===== config.mk =====
export PLATFORM = asap7
export DESIGN_NAME = pipe_stage_reg
export DESIGN_NICKNAME = d
export VERILOG_FILES = /design/src/rtl/pipe_stage_reg.sv
export SDC_FILE = /design/constraint.sdc
export NUM_CORES = 1
export LEC_CHECK = 0
export ABC_AREA = 1
export BUFFER_PORTS_ARGS = -buffer_cell BUFx3_ASAP7_75t_R
export CAP_MARGIN = 20
export CORE_MARGIN = 1
export CORE_UTILIZATION = 45
export CORNER = BC
export DETAILED_ROUTE_END_ITERATION = 6
export PLACE_DENSITY = 0.81
export SLEW_MARGIN = 10
export SYNTH_ARGS = -nofsm -noshare
export SYNTH_HDL_FRONTEND = slang
export SYNTH_SLANG_ARGS = --single-unit

===== constraint.sdc =====
# times in ps, capacitances in fF
create_clock -name clk -period 180 [get_ports clk]
set_input_delay 36 -clock clk [delete_from_list [all_inputs] [get_ports clk]]
set_output_delay 36 -clock clk [all_outputs]
set_load 3 [all_outputs]

===== src/rtl/pipe_stage_reg.sv =====
// pipe_stage_reg: generic inter-stage pipeline register for the five-stage MIPS core.
// Carries one DATA_W payload with a valid/ready handshake. It supports a synchronous
// flush-to-bubble and a saturating stall counter.
// Optional feature macro: PIPE_SKID_EN.
//   Defined: EMPTY/FULL/SKID machine with a one-entry skid buffer and a registered in_ready.
//   Undefined: EMPTY/FULL machine with in_ready = !out_valid || out_ready.
module pipe_stage_reg #(
    parameter int                 DATA_W    = 160,
    parameter logic [DATA_W-1:0]  NOP_VALUE = '0,
    parameter int                 CNT_W     = 16
) (
    input  logic              clk,
    input  logic              reset_n,
    input  logic              flush,
    input  logic              in_valid,
    output logic              in_ready,
    input  logic [DATA_W-1:0] in_data,
    output logic              out_valid,
    input  logic              out_ready,
    output logic [DATA_W-1:0] out_data,
    output logic [CNT_W-1:0]  stall_cnt,
    input  logic              stall_clr
);

    typedef enum logic [1:0] {
        ST_EMPTY = 2'd0,
        ST_FULL  = 2'd1,
        ST_SKID  = 2'd2
    } stateT;

    stateT             r_state;
    stateT             w_nextState;
    logic [DATA_W-1:0] r_main;
    logic [DATA_W-1:0] w_nextMain;
    logic [CNT_W-1:0]  r_stallCnt;
    logic              w_stallInc;

`ifdef PIPE_SKID_EN
    logic [DATA_W-1:0] r_skid;
    logic [DATA_W-1:0] w_nextSkid;
    logic              r_inReady;
`endif

    // The output side is driven straight from registers, so there is no path from in_data.
    assign out_valid = (r_state != ST_EMPTY);
    assign out_data  = r_main;
    assign stall_cnt = r_stallCnt;

`ifdef PIPE_SKID_EN
    assign in_ready = r_inReady;
`else
    assign in_ready = !out_valid || out_ready;
`endif

    // Next-state and next-payload selection; flush overrides every other transition.
    always_comb begin
        w_nextState = r_state;
        w_nextMain  = r_main;
`ifdef PIPE_SKID_EN
        w_nextSkid  = r_skid;
`endif
        if (flush) begin
            w_nextState = ST_EMPTY;
            w_nextMain  = NOP_VALUE;
`ifdef PIPE_SKID_EN
            w_nextSkid  = NOP_VALUE;
`endif
        end else begin
            case (r_state)
                ST_EMPTY: begin
                    if (in_valid) begin
                        w_nextMain  = in_data;
                        w_nextState = ST_FULL;
                    end
                end
                ST_FULL: begin
                    if (out_ready) begin
                        if (in_valid) begin
                            w_nextMain = in_data;
                        end else begin
                            w_nextMain  = NOP_VALUE;
                            w_nextState = ST_EMPTY;
                        end
                    end
`ifdef PIPE_SKID_EN
                    else if (in_valid) begin
                        w_nextSkid  = in_data;
                        w_nextState = ST_SKID;
                    end
`endif
                end
`ifdef PIPE_SKID_EN
                ST_SKID: begin
                    if (out_ready) begin
                        w_nextMain  = r_skid;
                        w_nextSkid  = NOP_VALUE;
                        w_nextState = ST_FULL;
                    end
                end
`endif
                default: begin
                    w_nextState = ST_EMPTY;
                    w_nextMain  = NOP_VALUE;
                end
            endcase
        end
    end

    // State and payload registers; reset drops all held entries immediately.
    always_ff @(posedge clk or negedge reset_n) begin
        if (!reset_n) begin
            r_state <= ST_EMPTY;
            r_main  <= NOP_VALUE;
        end else begin
            r_state <= w_nextState;
            r_main  <= w_nextMain;
        end
    end

`ifdef PIPE_SKID_EN
    // Skid entry and registered upstream ready, low exactly while the skid entry is occupied.
    always_ff @(posedge clk or negedge reset_n) begin
        if (!reset_n) begin
            r_skid    <= NOP_VALUE;
            r_inReady <= 1'b1;
        end else begin
            r_skid    <= w_nextSkid;
            r_inReady <= (w_nextState != ST_SKID);
        end
    end
`endif

    // A stall cycle is a live output refused downstream; flush cycles do not count.
    assign w_stallInc = out_valid && !out_ready && !flush;

    // Saturating stall counter; a clear request wins over an increment.
    always_ff @(posedge clk or negedge reset_n) begin
        if (!reset_n) begin
            r_stallCnt <= '0;
        end else if (stall_clr) begin
            r_stallCnt <= '0;
        end else if (w_stallInc && !(&r_stallCnt)) begin
            r_stallCnt <= r_stallCnt + 1'b1;
        end
    end

endmodule


==> summary.json, run 1 <==
{
  "cpPeakStageDelay": {"value": 54, "unit": "ps"},
  "dp_hpwl": {"value": 2330, "unit": "um"},
  "max_freq": {"value": 4830, "unit": "MHz"},
  "m4_wire_length": {"value": 742, "unit": "um"},
  "num_rows": {"value": 60},
  "groute.usage.overall": {"value": 14.5, "unit": "%"},
  "routabilityCongestion": {"value": 0.562},
  "critical_path_required": {"value": 227, "unit": "ps"},
  "num_antenna_cells": {"value": 0},
  "report.final.slew_viol_count": {"value": 0},
  "clk_pin_slew": {"value": 20, "unit": "ps"},
  "grt_setup_unrepaired": {"value": "true"},
  "yosysWarningCount": {"value": 1},
  "finalSetupViolCount": {"value": 186},
  "timing.critical_path.arrival": {"value": 254, "unit": "ps"},
  "synth_area_leader": {"value": "DFFASRHQNx1"},
  "register_area_share_after_synthesis": {"value": 55.7, "unit": "%"},
  "area_delta_synth_final": {"value": 75.5, "unit": "%"},
  "critPathCaptureType": {"value": "flip-flop"},
  "total_leakage_power": {"value": 114, "unit": "nW"},
  "synth-async-reset-ratio": {"value": 100, "unit": "%"},
  "cts-root-buf": {"value": "BUFx4"},
  "max-slew-margin-rel": {"value": 77.9, "unit": "%"},
  "synth_area_per_cell": {"value": 0.146, "unit": "um^2"},
  "nets": {"value": 1980},
  "finalPower": {"value": 3.66, "unit": "mW"},
  "min-delay-path-class": {"value": "primary input to flip-flop"},
  "netlist_top_cells_area": {"value": "DFFASRHQNx1 (56%), OAI22x1 (19%), INVx1 (12%)"},
  "post_route_cells_drive_above_1_share": {"value": 50.4, "unit": "%"},
  "place_inst": {"value": 1468},
  "timing.setup.tns": {"value": -3277, "unit": "ps"},
  "cpMaxStageDelayCell": {"value": "DFFASRHQNx1"},
  "tightest_slew": {"value": 70.7, "unit": "ps"},
  "crit_path_cell_trace": {"value": "NOR2x2, INVx3, OAI21x1, BUFx3, OR3x2, BUFx3, BUFx6f, OAI22x1"},
  "detailedRoute.firstIterationViolations": {"value": 215},
  "clk-insertion-delay-late": {"value": 64, "unit": "ps"},
  "clock-skew-final": {"value": 4.76, "unit": "ps"},
  "total_via_count_in_the_routed_design": {"value": 12620},
  "layout.cell_area.non_filler": {"value": 211, "unit": "um^2"},
  "period_minus_slack": {"value": 207, "unit": "ps"},
  "vdd_ir_drop_max": {"value": 10.5, "unit": "mV"},
  "synth_top_flop_cell": {"value": "DFFASRHQNx1"},
  "maxCapViolations": {"value": 0},
  "m3WireLength": {"value": 2400, "unit": "um"},
  "cts.sinks": {"value": 177},
  "netlist_area": {"value": 120, "unit": "um^2"},
  "m2_length": {"value": 1310, "unit": "um"},
  "setup_slack": {"value": -27.1, "unit": "ps"},
  "clock_tree_from_tritoncts": {"value": "done"},
  "first_global_vias": {"value": 11397},
  "postSynthCellCount": {"value": 826},
  "finalNonFillerCells": {"value": 1947},
  "post_placement_setup_slack": {"value": -12.0, "unit": "ps"},
  "remaining_drc_errors": {"value": 0},
  "startpoint_type": {"value": "flip-flop"},
  "route.final.wire_length": {"value": 4660, "unit": "um"},
  "ys_ff_latch": {"value": 177},
  "synth.top_cell.area_share": {"value": 55.7, "unit": "%"},
  "post_route_ant_nets": {"value": 0},
  "n_fill_cell": {"value": 830},
  "drt_first_pass_iters": {"value": 4},
  "grt_first_pass_wirelength": {"value": 6230, "unit": "um"},
  "grt_start_max_net_pins": {"value": 52},
  "violations": {"value": "setup timing"},
  "crit_top_cell": {"value": "BUFx3"},
  "vias_per_cell": {"value": 6.48},
  "routed_wire_length_per_instance": {"value": 2.39, "unit": "um"},
  "cts_buffers": {"value": 17},
  "pwr_density_cell": {"value": 17300, "unit": "mW/mm^2"},
  "criticalPathCategory": {"value": "flip-flop to flip-flop"},
  "core_region_area": {"value": 264, "unit": "um^2"},
  "design.portCount": {"value": 344},
  "outcome": {"value": "finished, violations left"},
  "dieWidth": {"value": 18.4, "unit": "um"},
  "io_buffer_count": {"value": 343},
  "placed_cell_areas": {"value": 163, "unit": "um^2"},
  "fp.dieArea": {"value": 337, "unit": "um^2"},
  "cts.htree.levels": {"value": 4},
  "fin_crit_sh": {"value": 115, "unit": "%"},
  "floorplan.initialDensity": {"value": 45.6, "unit": "%"},
  "global_route.overflow_total": {"value": 0},
  "cts_max_path_buffers": {"value": 2},
  "timing.critical_path.fanout_max": {"value": 7},
  "final_hold_violation_count": {"value": 0},
  "netlist-cell-type-count": {"value": 26},
  "chipHeight": {"value": 18.4, "unit": "um"}
}
-- cell usage in the layout, fill, tap and decap left out, types with 2 or more instances in the layout --
| cell | netlist | routed |
|---|---|---|
| AND2x2 | 2 | 2 |
| AO21x1 | 3 | 3 |
| AOI21x1 | 11 | 11 |
| BUFx10 | 0 | 16 |
| BUFx12f | 1 | 21 |
| BUFx16f | 0 | 2 |
| BUFx2 | 15 | 328 |
| BUFx24 | 0 | 2 |
| BUFx3 | 10 | 437 |
| BUFx4f | 3 | 3 |
| BUFx6f | 10 | 37 |
| CKINVDCx10 | 0 | 2 |
| CKINVDCx6p67 | 0 | 3 |
| CKINVDCx8 | 0 | 3 |
| DFFASRHQNx1 | 177 | 177 |
| INVx1 | 343 | 326 |
| INVx2 | 2 | 13 |
| INVx3 | 1 | 7 |
| INVx4 | 0 | 2 |
| INVx5 | 0 | 4 |
| NAND2x1 | 31 | 16 |
| NAND2x2 | 2 | 18 |
| NAND3x1 | 2 | 2 |
| NOR2x1 | 23 | 16 |
| NOR2x2 | 4 | 11 |
| OAI21x1 | 14 | 14 |
| OAI22x1 | 160 | 160 |
| OR3x1 | 3 | 2 |
| TIEHIx1 | 1 | 177 |
| XOR2x2 | 4 | 4 |
-- report_power, final --
part	internal [mW]	switching [mW]	total, mW
Clock	0.644	0.716	1.36
Combinational	0.567	0.565	1.13
Sequential	1.08	0.0853	1.17
Total	2.30	1.37	3.66
-- final timing paths --
path	start	to	slack, ps	cells after the start
hold reg to reg	out_data[97]	out_data[97]	39	1
setup reg to reg	r_state[0]	out_data[38]	-27	8
setup / recovery	r_state[0]	out_data[38]	-27	8
hold / removal	in_data[29]	out_data[29]	3	5
max in group asynchronous	reset_n	out_data[60]	141	3
min in group asynchronous	reset_n	out_data[71]	7	3
-- timing repair --
action / 4_1_cts / 5_1_grt
setup buffers: 45 / 55
resized for setup: 111 / 45
endpoints found under the setup margin: 183 / 223
gates cloned: 22 / 3
pin swaps: 14 / 21
hold endpoints to repair: 187 / 14
hold buffers: 314 / 14
-- Yosys cell counts (all sizes together), types with 2 or more instances --
library cell / n
OR3: 3
INV: 346
NAND3: 2
XOR2: 5
AOI21: 11
NOR2: 27
OAI21: 14
BUF: 39
NAND2: 33
AND2: 2
OAI22: 160
AO21: 3
DFFASRHQN: 177
-- stage by stage --
step / util [%] / hold slack [ps]
finish: 80.0 / 3.16
global route: 80.0 / 0.131
CTS: 77.0 / -17.4
detailed placement: 61.7 / 38.7
global placement: 61.7 / 38.7
floorplan: - / 19.1
-- layer usage --
layer / global-route usage (%) / share of wire [%]
M7: 0 / 0
M6: 0 / 0.021
M5: 4.02 / 4.5
M4: 5.88 / 16
M3: 30.5 / 51
M2: 30.6 / 28
-- critical path: cells and delay by family (launching register included) --
family,cells,cell delay [ps]
buffers and inverters,4,60
DFF,1,54
AOI/OAI and AO/OA,2,22
and+or+nand+nor,2,49
-- registers in the layout, summed over array words and instances, names as in the netlist --
name / cells
stall_cnt: 16
r_state: 1
out_data: 160
-- cell type report --
cell class | instances | area [um^2] | share of cell area, %
Timing Repair Buffer | 830 | 74.9 | 35.5
Sequential cell | 177 | 67.1 | 31.8
Multi-Input combinational cell | 265 | 35.6 | 16.9
Inverter | 346 | 15.5 | 7.35
Tie cell | 177 | 7.74 | 3.66
Clock buffer | 18 | 3.60 | 1.70
Tap cell | 120 | 3.50 | 1.66
Clock inverter | 14 | 3.30 | 1.56
-- cells by family (layout without fill, tap and decap cells) --
family	Yosys count	count (layout)	synth area share, %
simple gates	68	70	5.35
buf+inv	385	1208	16.0
other cells	1	177	0.0363
xor+xnor	5	5	0.678
compound gates	190	190	22.2
flops	177	177	55.7
No activity file was read; power rests on OpenSTA's default activity.
==> run 2, diff against run 1 <==
- CORE_MARGIN: 1 -> unset
- SKIP_LAST_GASP: unset -> 1
==> run 2 against run 1 <==
The flow still finishes with violations (setup timing). Sequential power about the same. Worst hold slack worse by 0.15 ps. Cell count did not move. Critical path depth is 5 lower. Non-clock buffer count did not move. Register-to-register slack better by 2 ps. Worst setup slack better by 0.46 ps. Total power rose by 0.21%. Via count about the same. Core utilization fell by 0.10 points. Die area is the same. First-iteration DRC count up 37%.
==> summary.json, run 2 (synthesis results as in run 1) <==
{
  "grt_start_max_net_pins": {"value": 52},
  "cts-root-buf": {"value": "BUFx4"},
  "place_inst": {"value": 1468},
  "fp.dieArea": {"value": 337, "unit": "um^2"},
  "num_antenna_cells": {"value": 0},
  "n_fill_cell": {"value": 854},
  "critical_path_required": {"value": 144, "unit": "ps"},
  "finalSetupViolCount": {"value": 188},
  "report.final.slew_viol_count": {"value": 0},
  "period_minus_slack": {"value": 207, "unit": "ps"},
  "cts.htree.levels": {"value": 4},
  "finalPower": {"value": 3.67, "unit": "mW"},
  "timing.setup.tns": {"value": -2963, "unit": "ps"},
  "fin_crit_sh": {"value": 115, "unit": "%"},
  "post_route_ant_nets": {"value": 0},
  "maxCapViolations": {"value": 0},
  "startpoint_type": {"value": "flip-flop"},
  "critPathCaptureType": {"value": "output port"},
  "worst_setup_path_startpoint": {"value": "r_state[0]"},
  "vdd_ir_drop_max": {"value": 9.50, "unit": "mV"},
  "cts_max_path_buffers": {"value": 2},
  "grt_first_pass_wirelength": {"value": 6210, "unit": "um"},
  "cpPeakStageDelay": {"value": 54, "unit": "ps"},
  "post_route_cells_drive_above_1_share": {"value": 50.3, "unit": "%"},
  "floorplan.initialDensity": {"value": 45.6, "unit": "%"},
  "cpLargestDelayFamily": {"value": "flip-flops"},
  "criticalPathCategory": {"value": "flip-flop to output port"},
  "largest_register_ffs": {"value": 160},
  "finalHoldWorstSlack": {"value": 3.01, "unit": "ps"},
  "total_internal_power": {"value": 2.29, "unit": "mW"},
  "most_frequent_standard_cell_in_the_layout_excluding_fill_and_tap_cells": {"value": "BUFx3"},
  "design.portCount": {"value": 344},
  "r2r_end": {"value": "out_data[38]"},
  "total_via_count_in_the_routed_design": {"value": 12629},
  "grt_setup_unrepaired": {"value": "true"},
  "post_placement_setup_slack": {"value": -12.0, "unit": "ps"},
  "tightest_slew": {"value": 68.3, "unit": "ps"},
  "global_route.overflow_total": {"value": 0},
  "utilization": {"value": 79.9, "unit": "%"},
  "clock-skew-final": {"value": 5.19, "unit": "ps"},
  "min-delay-path-class": {"value": "primary input to flip-flop"},
  "worstHoldPathCells": {"value": 5},
  "worst_r2r_startpoint": {"value": "r_state[0]"},
  "setup_slack": {"value": -26.6, "unit": "ps"},
  "setup.reg_to_reg.worst_slack": {"value": -25, "unit": "ps"},
  "route.final.wire_length": {"value": 4680, "unit": "um"},
  "seq_power_share": {"value": 31.9, "unit": "%"},
  "crit_path_cell_trace": {"value": "INVx1, BUFx3, BUFx6f"},
  "total_leakage_power": {"value": 113, "unit": "nW"},
  "worst-path-buf-inv": {"value": 3},
  "power.switching_fraction": {"value": 37.5, "unit": "%"},
  "dieWidth": {"value": 18.4, "unit": "um"},
  "clk_pin_slew": {"value": 20, "unit": "ps"},
  "share_clk_of_total_power": {"value": 37.3, "unit": "%"},
  "cpMaxStageDelayCell": {"value": "DFFASRHQNx1"},
  "chipHeight": {"value": 18.4, "unit": "um"},
  "core_region_area": {"value": 264, "unit": "um^2"},
  "groute.usage.overall": {"value": 14.4, "unit": "%"},
  "finalNonFillerCells": {"value": 1947},
  "vias_per_cell": {"value": 6.49},
  "pwr_density_cell": {"value": 17400, "unit": "mW/mm^2"},
  "final_hold_violation_count": {"value": 0},
  "rr_worst_depth": {"value": 8},
  "cts.sinks": {"value": 177},
  "remaining_drc_errors": {"value": 0},
  "timing.critical_path.fanout_max": {"value": 3},
  "placed_cell_areas": {"value": 163, "unit": "um^2"},
  "detailedRoute.firstIterationViolations": {"value": 295},
  "outcome": {"value": "finished, violations left"},
  "max-slew-margin-rel": {"value": 78.7, "unit": "%"},
  "num_rows": {"value": 60},
  "worstHoldStart": {"value": "in_data[115]"},
  "first_global_vias": {"value": 11327},
  "nets": {"value": 1980},
  "layout.cell_area.non_filler": {"value": 211, "unit": "um^2"},
  "clk-insertion-delay-late": {"value": 65, "unit": "ps"},
  "area_delta_synth_final": {"value": 75.2, "unit": "%"},
  "timing.critical_path.arrival": {"value": 171, "unit": "ps"},
  "routed_wire_length_per_instance": {"value": 2.41, "unit": "um"},
  "drt_first_pass_iters": {"value": 4},
  "cts_buffers": {"value": 17},
  "switching_power": {"value": 1.38, "unit": "mW"},
  "most_frequent_cells_in_the_layout": {"value": "BUFx3 (439), BUFx2 (328), INVx1 (327)"},
  "share_comb_of_total_power": {"value": 30.8, "unit": "%"},
  "io_buffer_count": {"value": 343},
  "violations": {"value": "setup timing"},
  "max_freq": {"value": 4840, "unit": "MHz"},
  "clock_tree_from_tritoncts": {"value": "done"},
  "routabilityCongestion": {"value": 0.562},
  "dp_hpwl": {"value": 2330, "unit": "um"},
  "hold_end": {"value": "out_data[115]"}
}
## run 2: cell types whose count changed in the layout (fill, tap and decap cells not counted)
cell,change
NAND2x1,+1
NAND2x2,-1
INVx2,-1
BUFx12f,-1
BUFx4f,-1
BUFx3,+2
INVx1,+1
## run 2: worst max path at each step
stage | cells past startpoint | to | slack [ps]
4_1_cts | 4 | in_ready | -21
6_report | 3 | out_valid | -27
3_3_place_gp | 6 | out_data[118] | -9
3_5_place_dp | 6 | out_data[112] | -12
5_1_grt | 3 | out_valid | -32
2_1_floorplan | 7 | stall_cnt[4] | -13
## run 2: cell type report
class,count,area [um^2],area share [%]
clock buffer,18,3.60,1.71
clock inverter,14,3.30,1.56
inverter,346,15.5,7.35
multi-input combinational,265,35.6,16.9
sequential,177,67.1,31.8
tap,120,3.50,1.66
tie,177,7.74,3.67
timing repair buffer,830,74.7,35.4
## run 2: power by group through the flow
stage / Clock (mW) / Sequential (mW) / Combinational (mW)
final: 1.37 / 1.17 / 1.13
after global routing: 1.41 / 1.17 / 1.16
after CTS: 1.35 / 1.17 / 1.03
after detailed placement: 0 / 1.19 / 0.782
after global placement: 0 / 1.19 / 0.776
after floorplan: 0 / 1.18 / 0.459
## run 2: worst reg2reg max path: stages (launching register included)
cell         delay, ps
DFFASRHQNx1         54
NOR2x2              15
INVx3                9
OAI21x1             12
BUFx3               16
OR3x2               34
BUFx3               22
BUFx6f              16
OAI22x1             12
## run 2: per-layer routing
layer	global-route usage, %	up-vias	routed length, um	part of all wire (%)
M1	-	4260	-	-
M6	0	0	0	0
M4	5.84	214	733	16
M7	0	-	0	0
M5	3.96	0	202	4.3
M3	30.3	1513	2440	52
M2	30.7	6642	1310	28
## run 2: what timing repair did
item,4_1_cts,5_1_grt
setup buffers,45,55
endpoints found under the hold margin,187,14
pin swaps,13,20
setup endpoints to repair,183,224
hold buffers,314,14
gates resized for setup,108,44
gates cloned,22,3
==> run 3, diff against run 2 <==
- CORE_UTILIZATION: 45 -> 35
- PLACE_DENSITY: 0.81 -> 0.65
- clock period: 180 -> 245 ps (I/O delays scaled with it)
==> run 3 against run 2 <==
The flow now finishes without violations. Via count down 23%. Design area down 15%. First-iteration DRC count shrank 49%. Global-route usage down 5.3 points. Clock skew up 0.18 ps. Core utilization fell by 27 points. Worst hold slack improved by 0.19 ps. Critical path depth up 3. Clock-buffer cell count grew 4. Sequential cell count unchanged. Largest cell class is now flip-flops and latches. Largest power group unchanged.
==> summary.json, run 3 (synthesis results as in run 1) <==
{
  "core_region_area": {"value": 340, "unit": "um^2"},
  "min-delay-path-class": {"value": "primary input to flip-flop"},
  "io_buffer_count": {"value": 343},
  "clock_tree_from_tritoncts": {"value": "done"},
  "routed_wire_length_per_instance": {"value": 1.91, "unit": "um"},
  "max_freq": {"value": 4510, "unit": "MHz"},
  "outcome": {"value": "finished, final reports clean"},
  "dieWidth": {"value": 20.5, "unit": "um"},
  "fp.dieArea": {"value": 422, "unit": "um^2"},
  "cts_max_path_buffers": {"value": 2},
  "report.final.slew_viol_count": {"value": 0},
  "setup_slack": {"value": 23.1, "unit": "ps"},
  "most_frequent_standard_cell_in_the_layout_excluding_fill_and_tap_cells": {"value": "BUFx3"},
  "design.portCount": {"value": 344},
  "detailedRoute.firstIterationViolations": {"value": 149},
  "groute.usage.overall": {"value": 9.16, "unit": "%"},
  "period_minus_slack": {"value": 222, "unit": "ps"},
  "cts.htree.levels": {"value": 4},
  "vdd_ir_drop_max": {"value": 5.13, "unit": "mV"},
  "most_frequent_cells_in_the_layout": {"value": "BUFx3 (366), INVx1 (343), DFFASRHQNx1 (177), TIEHIx1 (177), BUFx2 (164)"},
  "cts-root-buf": {"value": "BUFx4"},
  "utilization": {"value": 52.7, "unit": "%"},
  "fin_crit_sh": {"value": 90.6, "unit": "%"},
  "post_placement_setup_slack": {"value": 34.0, "unit": "ps"},
  "criticalPathCategory": {"value": "flip-flop to flip-flop"},
  "timing.critical_path.fanout_max": {"value": 34},
  "total_via_count_in_the_routed_design": {"value": 9767},
  "routabilityCongestion": {"value": 0.577},
  "finalPower": {"value": 2.41, "unit": "mW"},
  "area.sequential": {"value": 67.1, "unit": "um^2"},
  "grt_start_max_net_pins": {"value": 41},
  "timing.critical_path.arrival": {"value": 268, "unit": "ps"},
  "pwr_density_cell": {"value": 13500, "unit": "mW/mm^2"},
  "grt_setup_unrepaired": {"value": "false"},
  "clk-insertion-delay-late": {"value": 64, "unit": "ps"},
  "final_hold_violation_count": {"value": 0},
  "first_global_vias": {"value": 9265},
  "floorplan.initialDensity": {"value": 35.4, "unit": "%"},
  "chipHeight": {"value": 20.5, "unit": "um"},
  "nets": {"value": 1688},
  "cts.sinks": {"value": 177},
  "multi_input_area": {"value": 34.1, "unit": "um^2"},
  "dp_hpwl": {"value": 2400, "unit": "um"},
  "postCtsHoldBufs": {"value": 162},
  "clk_pin_slew": {"value": 17, "unit": "ps"},
  "tightest_slew": {"value": 111, "unit": "ps"},
  "finalHoldWorstSlack": {"value": 3.19, "unit": "ps"},
  "remaining_drc_errors": {"value": 0},
  "critical_path_required": {"value": 291, "unit": "ps"},
  "num_antenna_cells": {"value": 0},
  "cts_buffers": {"value": 17},
  "ctsResizeCount": {"value": 0},
  "num_rows": {"value": 68},
  "total_leakage_power": {"value": 79.1, "unit": "nW"},
  "vias_per_cell": {"value": 5.85},
  "route.final.wire_length": {"value": 3190, "unit": "um"},
  "grt_first_pass_wirelength": {"value": 4990, "unit": "um"},
  "area_delta_synth_final": {"value": 48.9, "unit": "%"},
  "drt_first_pass_iters": {"value": 4},
  "post_route_cells_drive_above_1_share": {"value": 38.5, "unit": "%"},
  "clock-skew-final": {"value": 5.36, "unit": "ps"},
  "n_fill_cell": {"value": 1721},
  "largest_register_ffs": {"value": 160},
  "post_route_ant_nets": {"value": 0},
  "timing.setup.tns": {"value": 0, "unit": "ps"},
  "max-slew-margin-rel": {"value": 65.3, "unit": "%"},
  "maxCapViolations": {"value": 0},
  "global_route.overflow_total": {"value": 0},
  "startpoint_type": {"value": "flip-flop"},
  "critPathCaptureType": {"value": "flip-flop"},
  "finalSetupViolCount": {"value": 0},
  "cts.repair_timing.setup_buffer_count": {"value": 0}
}
## run 3: layer usage
| layer | track usage [%] | routed length (um) | vias up |
|---|---|---|---|
| M7 | 0 | 2 | - |
| M2 | 21.6 | 1220 | 5207 |
| M6 | 0 | 0 | 2 |
| M4 | 3.95 | 390 | 171 |
| M5 | 3.20 | 155 | 2 |
| M3 | 16.6 | 1430 | 714 |
| M1 | - | - | 3671 |
## run 3: critical path, stage by stage (launching register included)
cell and delay, ps:
DFFASRHQNx1 53, NOR2x2 18, INVx3 9, OAI21x1 12, OR3x4 42, BUFx6f 23
OAI22x1 18
## run 3: cell type report
cell class | instances | area share [%]
Tie cell | 177 | 4.32
Sequential cell | 177 | 37.4
Multi-Input combinational cell | 263 | 19.0
Clock inverter | 9 | 0.821
Timing Repair Buffer | 540 | 25.4
Tap cell | 136 | 2.21
Inverter | 346 | 8.47
Clock buffer | 22 | 2.32
## run 3: worst paths after layout
path / startpoint / end / slack, ps / cells past startpoint
setup / recovery: r_state[0] / out_data[104] / 23 / 6
hold / removal: stall_clr / stall_cnt[3] / 3 / 2
setup reg to reg: r_state[0] / out_data[104] / 23 / 6
hold reg to reg: out_data[10] / out_data[10] / 39 / 1
max in group asynchronous: reset_n / out_data[23] / 162 / 3
min in group asynchronous: reset_n / out_data[97] / 7 / 2
## run 3: metrics by stage
stage	instances	area, um^2
6_report	1670	179
5_1_grt	1670	179
4_1_cts	1670	179
3_5_place_dp	1477	162
3_3_place_gp	1477	162
2_1_floorplan	1002	128
## run 3: report_power, final
part / internal, mW / total [mW] / switching (mW) / leakage (nW)
registers: 0.798 / 0.858 / 0.0602 / 18.7
clock network: 0.493 / 0.925 / 0.431 / 4.56
logic: 0.289 / 0.631 / 0.343 / 55.8
total: 1.58 / 2.41 / 0.834 / 79.1
